## config.mk

```make
export PLATFORM = ihp-sg13g2
export DESIGN_NAME = ps2_clk_edge_filter
export DESIGN_NICKNAME = d
export VERILOG_FILES = /design/src/rtl/ps2_clk_edge_filter.sv
export SDC_FILE = /design/constraint.sdc
export NUM_CORES = 1
export LEC_CHECK = 0
export BUFFER_PORTS_ARGS = -buffer_cell sg13g2_buf_2
export CORE_AREA = 20 20 83 86
export CTS_CLUSTER_SIZE = 6
export DETAILED_ROUTE_END_ITERATION = 12
export DIE_AREA = 0 0 103 106
export PLACE_DENSITY = 0.71
export SLEW_MARGIN = 20
export SYNTH_ARGS = -nofsm -noshare
export SYNTH_HDL_FRONTEND = slang
export SYNTH_SLANG_ARGS = --single-unit
```

## constraint.sdc

```tcl
create_clock -name Clk -period 1.26 [get_ports Clk]
set_input_delay 0.126 -clock Clk [delete_from_list [all_inputs] [get_ports Clk]]
set_output_delay 0.126 -clock Clk [all_outputs]
set_load 0.03 [all_outputs]
```

## src/rtl/ps2_clk_edge_filter.sv

```systemverilog
// Multi-channel PS/2 clock front end: two-flop synchroniser, glitch filter with
// registered fall/rise pulses, filtered level and bus-idle flag per channel.
module ps2_clk_edge_filter #(
    parameter int NUM_CH      = 1,
    parameter int FILTER_LEN  = 2,
    parameter int IDLE_CYCLES = 5000
) (
    input  logic              Clk,
    input  logic              Reset,
    input  logic [NUM_CH-1:0] Enable,
    input  logic [NUM_CH-1:0] ClkKB,
    output logic [NUM_CH-1:0] FallKB,
    output logic [NUM_CH-1:0] RiseKB,
    output logic [NUM_CH-1:0] LevelKB,
    output logic [NUM_CH-1:0] Idle
);

    // state        | meaning
    // ST_HIGH      | line confirmed high, idle count running
    // ST_FALL_TEST | low samples seen, counting toward a confirmed fall
    // ST_LOW       | line confirmed low
    // ST_RISE_TEST | high samples seen, counting toward a confirmed rise
    typedef enum logic [1:0] {
        ST_HIGH      = 2'd0,
        ST_FALL_TEST = 2'd1,
        ST_LOW       = 2'd2,
        ST_RISE_TEST = 2'd3
    } state_t;

    localparam int FW = $clog2(FILTER_LEN + 1);
    localparam int IW = $clog2(IDLE_CYCLES + 1);
    localparam logic [FW-1:0] FILT_MAX = FW'(FILTER_LEN);
    localparam logic [IW-1:0] IDLE_MAX = IW'(IDLE_CYCLES);

    for (genvar ch = 0; ch < NUM_CH; ch++) begin : g_ch
        logic          sync1_q, sync2_q;
        state_t        state_q, state_d;
        logic [FW-1:0] fcnt_q, fcnt_d, fcnt_inc;
        logic [IW-1:0] icnt_q, icnt_d;
        logic          fall_q, fall_d, rise_q, rise_d;
        logic          level_q, level_d, idle_q, idle_d;
        logic          s;

        assign s        = sync2_q;
        assign fcnt_inc = fcnt_q + FW'(1);

        always_ff @(posedge Clk or negedge Reset) begin
            if (!Reset) begin
                sync1_q <= 1'b1;
                sync2_q <= 1'b1;
                state_q <= ST_HIGH;
                fcnt_q  <= '0;
                icnt_q  <= '0;
                fall_q  <= 1'b0;
                rise_q  <= 1'b0;
                level_q <= 1'b1;
                idle_q  <= 1'b0;
            end else if (!Enable[ch]) begin
                sync1_q <= 1'b1;
                sync2_q <= 1'b1;
                state_q <= ST_HIGH;
                fcnt_q  <= '0;
                icnt_q  <= '0;
                fall_q  <= 1'b0;
                rise_q  <= 1'b0;
                level_q <= 1'b1;
                idle_q  <= 1'b0;
            end else begin
                sync1_q <= ClkKB[ch];
                sync2_q <= sync1_q;
                state_q <= state_d;
                fcnt_q  <= fcnt_d;
                icnt_q  <= icnt_d;
                fall_q  <= fall_d;
                rise_q  <= rise_d;
                level_q <= level_d;
                idle_q  <= idle_d;
            end
        end

        // Idle count only survives while sitting in ST_HIGH on a high sample.
        always_comb begin
            state_d = state_q;
            fcnt_d  = fcnt_q;
            icnt_d  = '0;
            fall_d  = 1'b0;
            rise_d  = 1'b0;
            level_d = level_q;
            idle_d  = 1'b0;
            case (state_q)
                ST_HIGH: begin
                    if (s) begin
                        icnt_d = (icnt_q == IDLE_MAX) ? icnt_q : icnt_q + IW'(1);
                        idle_d = (icnt_d == IDLE_MAX);
                    end else if (FILTER_LEN == 1) begin
                        state_d = ST_LOW;
                        fall_d  = 1'b1;
                        level_d = 1'b0;
                        fcnt_d  = '0;
                    end else begin
                        state_d = ST_FALL_TEST;
                        fcnt_d  = FW'(1);
                    end
                end
                ST_FALL_TEST: begin
                    if (s) begin
                        state_d = ST_HIGH;
                        fcnt_d  = '0;
                    end else if (fcnt_inc == FILT_MAX) begin
                        state_d = ST_LOW;
                        fall_d  = 1'b1;
                        level_d = 1'b0;
                        fcnt_d  = '0;
                    end else begin
                        fcnt_d = fcnt_inc;
                    end
                end
                ST_LOW: begin
                    if (s) begin
                        if (FILTER_LEN == 1) begin
                            state_d = ST_HIGH;
                            rise_d  = 1'b1;
                            level_d = 1'b1;
                            fcnt_d  = '0;
                        end else begin
                            state_d = ST_RISE_TEST;
                            fcnt_d  = FW'(1);
                        end
                    end
                end
                ST_RISE_TEST: begin
                    if (!s) begin
                        state_d = ST_LOW;
                        fcnt_d  = '0;
                    end else if (fcnt_inc == FILT_MAX) begin
                        state_d = ST_HIGH;
                        rise_d  = 1'b1;
                        level_d = 1'b1;
                        fcnt_d  = '0;
                    end else begin
                        fcnt_d = fcnt_inc;
                    end
                end
                default: begin
                    state_d = ST_HIGH;
                    fcnt_d  = '0;
                end
            endcase
        end

        assign FallKB[ch]  = fall_q;
        assign RiseKB[ch]  = rise_q;
        assign LevelKB[ch] = level_q;
        assign Idle[ch]    = idle_q;
    end

endmodule

```

* After elaboration in Yosys (flattened, before gate mapping) *
Index checks and enable logic that the tools add are counted.

word-level totals
  word-level logic and storage cells = 66
  output and inout bits = 4
  bits of input ports = 4
  flip-flop bits (word level) = 23

operators by class
  reduce and logical (&&, ||, !) cells = 4
  $add $sub $neg = 2
  equality and inequality tests = 15
  multiplexer cells = 36

operators by type and width
  kind                   count
  $mux 13                4
  $eq 13x13->1 const B   2
  $mux 2                 12
  $ne 3x3->1 const B     6
  $mux 1                 17
  $pmux 2 s4             2
  $add 13x1->13 const B  1
  $ne 4x4->1 const B     2
  $eq 2x2->1 const B     3
  $reduce_and 5->1       1
  $reduce_and 4->1       1
  $ne 3x1->1 const B     1
  $add 2x1->2 const B    1
  $eq 2x1->1 const B     1
  $logic_not 2->1        1
  $pmux 1 s2             1
  $reduce_and 2->1       1

* Longest topological paths before layout *
Gate-level depths: netlist (run 1).

  depth in word-level cells = 6
  mapped depth = 5
  mapped depth without buffers = 4

* Least setup slack after synthesis (run 1) *
OpenSTA, ideal clock, no wires.

  path type = register -> register
  start = register g_ch[0].icnt_q[3]
  end = register g_ch[0].idle_q (netlist: Idle)
  cell stages (with the launch flop) = 5
  buffers on the path = 0
  library setup time = 0.138 ns
  arrival time = 0.833 ns
  setup slack = 0.289 ns
  required time = 1.122 ns
  clock period less this slack = 0.971 ns
  cells stage by stage = dfrbpq_1 > nand4_1 > nor3_2 > mux2_1 > nor4_1

on the way
  longest elaborated chain between the ends = 6
  elaborated cells between the ends (all ways) = 7
  classes of those cells = add/sub: 1; eq/ne: 2; mux: 4

ends and longest elaborated chain
  what                                                  line  text
  from (decl)                                           39    logic [IW-1:0] icnt_q, icnt_d;
  from (signal assigned)                                73    icnt_q <= icnt_d;
  $add 13x1->13 / $eq 13x13->1 (equally long branches)  93    icnt_d = (icnt_q == IDLE_MAX) ? icnt_q : icnt_q + IW'(1);
  $mux 13 *                                             93
  $eq 13x13->1 *                                        94    idle_d = (icnt_d == IDLE_MAX);
  $mux 1 *                                              92    if (s) begin
  $mux 1 *                                              90    case (state_q)
  $mux 1 *                                              58    end else if (!Enable[ch]) begin
  to (signal assigned)                                  77    idle_q <= idle_d;
  to (decl)                                             41    logic level_q, level_d, idle_q, idle_d;

Mark *: on every way between the ends. The rest lies on a longest branch, timed or not.
A chain may end at the register's enable or synchronous reset.

* Final worst setup path (run 1) *
Ends and elaborated chain as after synthesis.

==> results of run 1 <==
==> metrics by stage <==
step	cells	util	power [uW]	setup slack (ns)	hold slack, ns
after global routing	120	0.551	1320	0.0819	0.0111
final	120	0.551	1280	0.171	0.0334
after global placement	114	0.538	1070	0.247	0.237
after detailed placement	114	0.538	1080	0.209	0.239
after CTS	120	0.551	1290	0.179	0.0246
after floorplan	106	-	1050	0.289	0.179
==> cell families (layout without fill, tap and decap cells) <==
logic type      count (synthesis)  in the layout  synth area share
flops                          23             23             0.574
simple gates                   54             54             0.260
compound gates                  7              7            0.0323
buf+inv                         8             22            0.0287
mux                             1              1           0.00924
xor+xnor                       13             13            0.0961
==> layout by cell type, fill, tap and decap left out, drive strengths merged, types with 4 or more instances in the layout <==
cell,instances
nor4,6
xor2,8
buf,16
nor2,18
inv,6
nand4,5
dfrbpq,23
and2,4
o21ai,4
xnor2,5
==> final cells by class <==
class                      instances  share of cell area
clock buffer                       5              0.0218
timing repair buffer              11              0.0445
clock inverter                     1             0.00262
sequential                        23               0.542
inverter                           5              0.0140
multi-input combinational         75               0.375
==> how the worst max path moves through the flow <==
stage / end / cells after the start / slack, ns
floorplan: Idle / 4 / 0.29
global placement: Idle / 4 / 0.25
detailed placement: Idle / 4 / 0.21
CTS: Idle / 4 / 0.18
global route: Idle / 4 / 0.08
finish: Idle / 4 / 0.17
==> state kept, by name, indices dropped and copies added, names as in the netlist <==
| signal | cells |
|---|---|
| Idle | 1 |
| g_ch.state_q | 2 |
| FallKB | 1 |
| LevelKB | 1 |
| g_ch.fcnt_q | 2 |
| g_ch.icnt_q | 13 |
| RiseKB | 1 |
| g_ch.sync1_q | 1 |
| g_ch.s | 1 |
==> routing by layer <==
layer,routed length [um],vias up
Metal1,-,406
Metal5,4,-
Metal4,84,2
Metal3,1220,16
Metal2,1340,340
==> worst register-to-register path, stage by stage, from the launching register on <==
cell	delay (ns)
dfrbpq_1	0.27
nand4_1	0.21
nor3_2	0.17
mux2_1	0.19
nor4_1	0.11
==> power by group <==
| group | total, uW | switching, uW | internal, uW |
|---|---|---|---|
| registers | 1010 | 10.1 | 997 |
| clock network | 228 | 146 | 81.8 |
| logic | 49.3 | 29.9 | 19.4 |
==> synth_stat cells, drive strengths merged <==
cell type and instances:
nor3 3, nand3b 2, xnor2 5, and2 4, buf 3, inv 5, dfrbpq 23, and4 1
nand2 3, a21oi 3, nand3 3, xor2 8, or4 1, o21ai 4, mux2 1, nand2b 2
or2 3, nand4 5, nor2 18, and3 3, nor4 6
==> results.md, run 1 <==
- Status: complete, no violations
- WHS Path Cells: 2
- CTS Sinks: 23
- Grt ovf: 0
- H-tree depth: 2
- Setup bufs post-CTS: 0
- Root Buffer: buf_2
- Crit-path cells: nand4_1, nor3_2, mux2_1, nor4_1
- Setup_tns: 0 ns
- Antenna violations before repair: 0
- RSZ-0062 raised after global routing: false
- Fillers: 218
- Post-Syn Area per Cell: 18.5 um^2
- CTS tree: done
- Tap Cells: 0
- Worst Path Required: 1.32 ns
- Worst R2R End: Idle
- Delay of the slowest critical-path stage: 0.27 ns
- Vias: 764
- Max VDD drop: 3.84 mV
- Syn Inst Count: 106
- CP bufs+invs: 0
- Metal2 usage in global routing: 0.0929
- Crit-path max FO: 8
- Number of vias per cell: 6.37
- Critical R2R Launch: g_ch[0].icnt_q[3]
- Final wirelength: 2650 um
- Final Critical Period: 1.09 ns
- Post-synth top area share: 0.574
- Resized Gates After CTS: 0
- Slew headroom: 0.908
- Warnings, synthesis: 1
- Die Height: 106 um
- I/O Pins: 8
- Hold WC Path Type: in2reg
- Crit path launch type: register
- Largest net degree at the start of global routing: 9
- Full die area: 0.0109 mm^2
- #FFs+latches synth: 23
- Sequential area share after synthesis: 0.574
- Post-Place Cell Area: 0.00203 mm^2
- GR peak layer: Metal2
- Area leader, netlist: dfrbpq_1
- Nets@finish: 125
- Antenna cells: 0
- HPWL Detailed: 2020 um
- Drt pass-1 iters: 4
- Top delay family on crit path: simple AND/OR/NAND/NOR gates
- Core Region: 0.00377 mm^2
- Synth cell types: 24
- Total GRT Usage: 0.0382
- Metal3 Track Usage GR: 0.0642
- Most area-consuming cells after synthesis: dfrbpq_1 (57%), nor2_1 (6.7%), xor2_1 (5.9%)
- Port-buffer cells: 7
- Die width: 103 um
- Max Freq: 919 MHz
- Initial Utilization: 0.520
- CTS Hold Buffers Added: 0
- GR Util Metal4: 0
- Vias in the first global route: 778
- Slowest stage cell, crit path: dfrbpq_1
- Post-DRT Antenna Nets: 0
- Final setup vio count: 0
- Synthesized Nets: 110
- Placer Congestion: 0.468
- Max Transition Viols Final: 0
- Layout area overhead: 5.91%
- Total of max-cap violations: 0
- WHS Endpoint: g_ch[0].sync1_q
- Max clock buf depth: 2
- Detailed-route wire length per cell: 22.0 um
- Initial DRC count: 35
- Crit path DAT: 1.15 ns
- Crit path launch: g_ch[0].icnt_q[3]
- Clock Latency Late Sink: 0.20 ns
- Max-fanout violation count: 0
- Clock slew at reported path FFs: 0.07 ns
- Leak pwr: 0.111 uW
- Worst setup EP type: register
- Worst-Margin Slew: 0.231 ns
- Cell Pwr Density: 618 mW/mm^2
- Flop-to-flop setup slack: 0.17 ns
- DRC: 0
- Fraction of layout cells with a size suffix above 1: 0.125
- Final hold vios: 0
- Tcrit/Tclk final: 0.864
- CTS Buf Count: 5
- Site Rows: 16
- First-pass GRT wire length: 4440 um
- Mapped Area: 0.00196 mm^2
- Worst Reg-to-Reg Cells: 4
- Reg area: 0.00113 mm^2
- Crit Path Category: reg2reg
- Footprint of the multi-input gates: 780 um^2
- Hold path startpoint: ClkKB
- Clk_skew: 0.00744 ns
- Design area: 0.00208 mm^2
Note: power is estimated with default switching activity, not from simulation.
==> run 2: changes to the inputs <==
CORE_AREA = 18 18 81 84   (was 20 20 83 86)
DIE_AREA = 0 0 99 102   (was 0 0 103 106)
REMOVE_ABC_BUFFERS = 1   (was default)
==> run 2 against run 1 <==
First-iteration DRC count is 110% higher; combinational power about the same; non-clock buffer count unchanged; cell count stayed put; sequential power about the same; fmax grew 1.5%; sequential cell count stayed put; global-route usage grew 0.35 points; sequential share of layout area unchanged; clock-buffer cell count stayed put; critical endpoint unchanged.
==> results.md, run 2 (synthesis results as in run 1) <==
- Largest register FFs: 13 (unchanged)
- Final Critical Period: 1.07 ns (was 1.09 ns)
- Fraction of layout cells with a size suffix above 1: 0.125 (unchanged)
- Max VDD drop: 4.69 mV (was 3.84 mV)
- DRC: 0 (unchanged)
- Post-Place Cell Area: 0.00203 mm^2 (unchanged)
- Nets@finish: 125 (unchanged)
- Crit path launch: g_ch[0].icnt_q[3] (unchanged)
- CTS Buf Count: 5 (unchanged)
- Full die area: 0.0101 mm^2 (was 0.0109 mm^2)
- Share of the core filled with cells: 0.519 (was 0.551)
- Slew headroom: 0.905 (was 0.908)
- Worst Reg-to-Reg Cells: 4 (unchanged)
- CTS Sinks: 23 (unchanged)
- RSZ-0062 raised after global routing: false (unchanged)
- Clk_skew: 0.00210 ns (was 0.00744 ns)
- Vias in the first global route: 736 (was 778)
- Largest net degree at the start of global routing: 9 (unchanged)
- Hold path startpoint: ClkKB (unchanged)
- Crit-path max FO: 8 (unchanged)
- Status: complete, no violations (unchanged)
- Setup bufs post-CTS: 0 (unchanged)
- Port-buffer cells: 7 (unchanged)
- WHS Path Cells: 2 (unchanged)
- Commonest non-fill, non-tap cell in the layout: dfrbpq_1 (unchanged)
- H-tree depth: 2 (unchanged)
- I/O Pins: 8 (unchanged)
- Critical R2R Launch: g_ch[0].icnt_q[3] (unchanged)
- Metal3 WL: 1010 um (was 1220 um)
- Resized Gates After CTS: 0 (unchanged)
- Clock slew at reported path FFs: 0.06 ns (was 0.07 ns)
- Core Region: 0.00401 mm^2 (was 0.00377 mm^2)
- Metal4 wire length: 34 um (was 84 um)
- Tap Cells: 0 (unchanged)
- Cell Pwr Density: 616 mW/mm^2 (was 618 mW/mm^2)
- Final setup vio count: 0 (unchanged)
- Largest regs: g_ch.icnt_q: 13 flops, g_ch.fcnt_q: 2 flops, g_ch.state_q: 2 flops (unchanged)
- Grt ovf: 0 (unchanged)
- Max Transition Viols Final: 0 (unchanged)
- Root Buffer: buf_2 (unchanged)
- CTS tree: done (unchanged)
- Final hold vios: 0 (unchanged)
- Max clock buf depth: 2 (unchanged)
- Number of vias per cell: 6.03 (was 6.37)
- Hold WC Path Type: in2reg (unchanged)
- HPWL Detailed: 1990 um (was 2020 um)
- Worst-Margin Slew: 0.239 ns (was 0.231 ns)
- Die width: 99 um (was 103 um)
- Crit Path Category: reg2reg (unchanged)
- Die Height: 102 um (was 106 um)
- Largest Register: g_ch.icnt_q (unchanged)
- Final wirelength: 2610 um (was 2650 um)
- Post-DRT Antenna Nets: 0 (unchanged)
- Setup_tns: 0 ns (unchanged)
- Wl on Metal2: 1570 um (was 1340 um)
- Flop-to-flop setup slack: 0.19 ns (was 0.17 ns)
- Placer Congestion: 0.456 (was 0.468)
- Layout area overhead: 5.91% (unchanged)
- Initial DRC count: 75 (was 35)
- WHS: 0.0425 ns (was 0.0334 ns)
- Crit path to: Idle (unchanged)
- Leak pwr: 0.127 uW (was 0.111 uW)
- Site Rows: 17 (was 16)
- Detailed-route wire length per cell: 21.7 um (was 22.0 um)
- Total of max-cap violations: 0 (unchanged)
- Crit path DAT: 1.13 ns (was 1.15 ns)
- Most frequent cells in the layout: dfrbpq_1 (23), nor2_1 (18), buf_2 (12) (unchanged)
- Design area: 0.00208 mm^2 (unchanged)
- Max-fanout violation count: 0 (unchanged)
- Tcrit/Tclk final: 0.851 (was 0.864)
- First-pass GRT wire length: 4510 um (was 4440 um)
- Max Freq: 932 MHz (was 919 MHz)
- CTS Hold Buffers Added: 0 (unchanged)
- Vias: 723 (was 764)
- Crit path launch type: register (unchanged)
- Initial Utilization: 0.490 (was 0.520)
- Worst R2R End: Idle (unchanged)
- Worst setup EP type: register (unchanged)
- Antenna cells: 0 (unchanged)
- Worst Path Required: 1.32 ns (about the same)
- Clock Latency Late Sink: 0.19 ns (was 0.20 ns)
- Antenna violations before repair: 0 (unchanged)
- Total GRT Usage: 0.0417 (was 0.0382)
- Drt pass-1 iters: 3 (was 4)
-- run 2: cell type report --
type | instances | area [um^2]
timing repair buffer | 11 | 92.5
multi-input combinational | 75 | 780
clock inverter | 1 | 5.44
fill | 231 | 1930
sequential | 23 | 1130
clock buffer | 5 | 45.4
inverter | 5 | 29.0
-- run 2: power breakdown --
group / total [uW] / internal [uW] / switching, uW
registers: 1010 / 998 / 9.96
clock network: 223 / 81.7 / 142
logic: 49.3 / 19.4 / 29.8
total: 1280 / 1100 / 181
-- run 2: through the flow --
step / worst slack [ns] / std cells / total power [uW]
2_1_floorplan: 0.288 / 103 / 1050
3_3_place_gp: 0.235 / 114 / 1070
4_1_cts: 0.189 / 120 / 1290
6_report: 0.187 / 120 / 1280
5_1_grt: 0.107 / 120 / 1320
3_5_place_dp: 0.213 / 114 / 1080
-- run 2: critical path, stage by stage, from the launching register on --
cell and delay, ns:
dfrbpq_1 0.27, nand4_1 0.21, nor3_2 0.17, mux2_1 0.19
nor4_1 0.11
-- run 2: how the worst min path moves through the flow --
stage	endpoint	slack, ns
after CTS	g_ch[0].sync1_q	0.03
after global placement	g_ch[0].sync1_q	0.24
after floorplan	g_ch[0].sync1_q	0.18
after detailed placement	g_ch[0].sync1_q	0.25
final	g_ch[0].sync1_q	0.04
after global routing	g_ch[0].sync1_q	0.02
-- run 2: per-layer routing --
| metal | GRT usage | part of all wire | up-vias |
|---|---|---|---|
| Metal1 | - | - | 406 |
| Metal2 | 0.115 | 0.60 | 311 |
| Metal3 | 0.0580 | 0.39 | 6 |
| Metal4 | 0 | 0.013 | 0 |
| Metal5 | 0 | 0 | - |
==> run 3: changes to the inputs <==
GPL_TIMING_DRIVEN = 0   (was default)
SLEW_MARGIN = 25   (was 20)
==> run 3 against run 2 <==
Via count up 4.8%; clock skew rose by 0.0027 ns; global-route usage up 0.37 points; die area unchanged; cell area is 0.70% higher; worst setup slack got worse by 0.045 ns; fmax shrank 4.0%; critical endpoint unchanged.
==> results.md, run 3 (synthesis results as in run 1) <==
- Largest regs: g_ch.icnt_q: 13 flops, g_ch.fcnt_q: 2 flops, g_ch.state_q: 2 flops (unchanged)
- Clock Latency Late Sink: 0.20 ns (was 0.19 ns)
- Tap Cells: 0 (unchanged)
- Total of max-cap violations: 0 (unchanged)
- GR Util Metal4: 0.00470 (was 0)
- Worst R2R End: Idle (unchanged)
- Worst-Margin Slew: 0.238 ns (was 0.239 ns)
- Max clock buf depth: 2 (unchanged)
- Internal: 1100 uW (about the same)
- Max VDD drop: 3.93 mV (was 4.69 mV)
- Comb pwr share: 0.040 (was 0.038)
- Net Sw Frac: 0.147 (was 0.142)
- Root Buffer: buf_2 (unchanged)
- Flop-to-flop setup slack: 0.14 ns (was 0.19 ns)
- Final Critical Period: 1.12 ns (was 1.07 ns)
- Hold WC Path Type: in2reg (unchanged)
- Status: complete, no violations (unchanged)
- Detailed-route wire length per cell: 23.0 um (was 21.7 um)
- Largest register FFs: 13 (unchanged)
- Die Height: 102 um (unchanged)
- Antenna violations before repair: 0 (unchanged)
- Core Region: 0.00401 mm^2 (unchanged)
- Slew headroom: 0.905 (about the same)
- Hold path startpoint: ClkKB (unchanged)
- Delay of the slowest critical-path stage: 0.28 ns (was 0.27 ns)
- Site Rows: 17 (unchanged)
- Setup bufs post-CTS: 0 (unchanged)
- I/O Pins: 8 (unchanged)
- RSZ-0062 raised after global routing: false (unchanged)
- Crit-path cells: nand4_1, nor3_2, mux2_1, nor4_1 (unchanged)
- Clock slew at reported path FFs: 0.07 ns (was 0.06 ns)
- Setup_tns: 0 ns (unchanged)
- Leak pwr: 0.128 uW (was 0.127 uW)
- Tcrit/Tclk final: 0.887 (was 0.851)
- Port-buffer cells: 7 (unchanged)
- Post-Place Cell Area: 0.00204 mm^2 (was 0.00203 mm^2)
- Metal2 usage in global routing: 0.125 (was 0.115)
- Power share of the sequential group: 0.782 (was 0.787)
- Initial DRC count: 26 (was 75)
- Initial Utilization: 0.490 (unchanged)
- Largest Register: g_ch.icnt_q (unchanged)
- Most frequent cells in the layout: dfrbpq_1 (23), nor2_1 (18), buf_2 (12) (unchanged)
- Clock power share: 0.178 (was 0.175)
- Antenna cells: 0 (unchanged)
- Grt ovf: 0 (unchanged)
- Total GRT Usage: 0.0454 (was 0.0417)
- Clk_skew: 0.00477 ns (was 0.00210 ns)
- Design area: 0.00209 mm^2 (was 0.00208 mm^2)
- Metal3 Track Usage GR: 0.0595 (was 0.0580)
- First-pass GRT wire length: 4900 um (was 4510 um)
- Placer Congestion: 0.455 (was 0.456)
- Crit-path max FO: 8 (unchanged)
- Vias: 758 (was 723)
- Crit path DAT: 1.18 ns (was 1.13 ns)
- Final setup vio count: 0 (unchanged)
- Slowest stage cell, crit path: dfrbpq_1 (unchanged)
- Drt pass-1 iters: 2 (was 3)
- Largest net degree at the start of global routing: 9 (unchanged)
- H-tree depth: 2 (unchanged)
- Nets@finish: 127 (was 125)
- Vias in the first global route: 826 (was 736)
- Cell Pwr Density: 616 mW/mm^2 (about the same)
- Worst Reg-to-Reg Cells: 4 (unchanged)
- Resized Gates After CTS: 0 (unchanged)
- Worst setup EP type: register (unchanged)
- Layout area overhead: 6.65% (was 5.91%)
- Final wirelength: 2810 um (was 2610 um)
- Final hold vios: 0 (unchanged)
- HPWL Detailed: 2110 um (was 1990 um)
- Die width: 99 um (unchanged)
- Psw: 189 uW (was 181 uW)
- CTS Hold Buffers Added: 0 (unchanged)
- Max Transition Viols Final: 0 (unchanged)
- CTS Buf Count: 5 (unchanged)
- GR peak layer: Metal2 (unchanged)
- Post-DRT Antenna Nets: 0 (unchanged)
- Critical R2R Launch: g_ch[0].icnt_q[3] (unchanged)
- Worst Path Required: 1.32 ns (about the same)
- Max Freq: 894 MHz (was 932 MHz)
- Crit Path Category: reg2reg (unchanged)
- DRC: 0 (unchanged)
- Commonest non-fill, non-tap cell in the layout: dfrbpq_1 (unchanged)
- Number of vias per cell: 6.21 (was 6.03)
- Fraction of layout cells with a size suffix above 1: 0.123 (was 0.125)
- Full die area: 0.0101 mm^2 (unchanged)
- WHS Endpoint: g_ch[0].sync1_q (unchanged)
- Crit path launch type: register (unchanged)
- CTS Sinks: 23 (unchanged)
- CTS tree: done (unchanged)
- Max-fanout violation count: 0 (unchanged)
- WHS Path Cells: 2 (unchanged)
==> run 3: cell count changes in the layout (fill, tap and decap cells not counted) <==
| cell | delta |
|---|---|
| buf_1 | +2 |
==> run 3: area by class of cell <==
| cell class | count | area [um^2] |
|---|---|---|
| repair buffers | 13 | 107 |
| clock inverters | 1 | 5.44 |
| clock buffers | 5 | 45.4 |
| flip-flops and latches | 23 | 1130 |
| multi-input cells | 75 | 780 |
| fillers | 220 | 1920 |
| inverters | 5 | 29.0 |
==> run 3: power by group through the flow <==
stage	Sequential [uW]	Combinational, uW	Clock, uW
6_report	1010	52.0	229
5_1_grt	1010	58.7	260
4_1_cts	1010	53.2	237
3_5_place_dp	1030	53.1	0
3_3_place_gp	1030	45.3	0
2_1_floorplan	1020	27.0	0
==> run 3: worst max-delay path, delay by kind of cell, from the launching register on <==
family / cells / cell delay, ns
flops: 1 / 0.28
mux: 1 / 0.19
simple gates: 3 / 0.51
==> run 3: worst max path at each step <==
| stage | end | slack, ns | cells after the start | start |
|---|---|---|---|---|
| after floorplan | Idle | 0.29 | 4 | g_ch[0].icnt_q[3] |
| after global placement | Idle | 0.18 | 4 | g_ch[0].icnt_q[3] |
| after detailed placement | Idle | 0.16 | 4 | g_ch[0].icnt_q[3] |
| after CTS | Idle | 0.13 | 4 | g_ch[0].icnt_q[3] |
| after global routing | Idle | 0.03 | 4 | g_ch[0].icnt_q[3] |
| final | Idle | 0.14 | 4 | g_ch[0].icnt_q[3] |
==> run 3: routing by layer <==
metal	vias up	wire length, um
Metal3	10	1080
Metal5	-	0
Metal4	0	87
Metal1	414	-
Metal2	334	1650
==> run 3: metrics by stage <==
step           setup slack [ns]  total power, uW  hold slack, ns  utilization  std cells
2_1_floorplan             0.288             1050           0.179            -        103
3_3_place_gp              0.175             1070           0.239        0.499        110
3_5_place_dp              0.161             1080           0.248        0.510        116
4_1_cts                   0.130             1300          0.0293        0.522        122
5_1_grt                  0.0341             1330          0.0135        0.522        122
6_report                  0.142             1290          0.0363        0.522        122
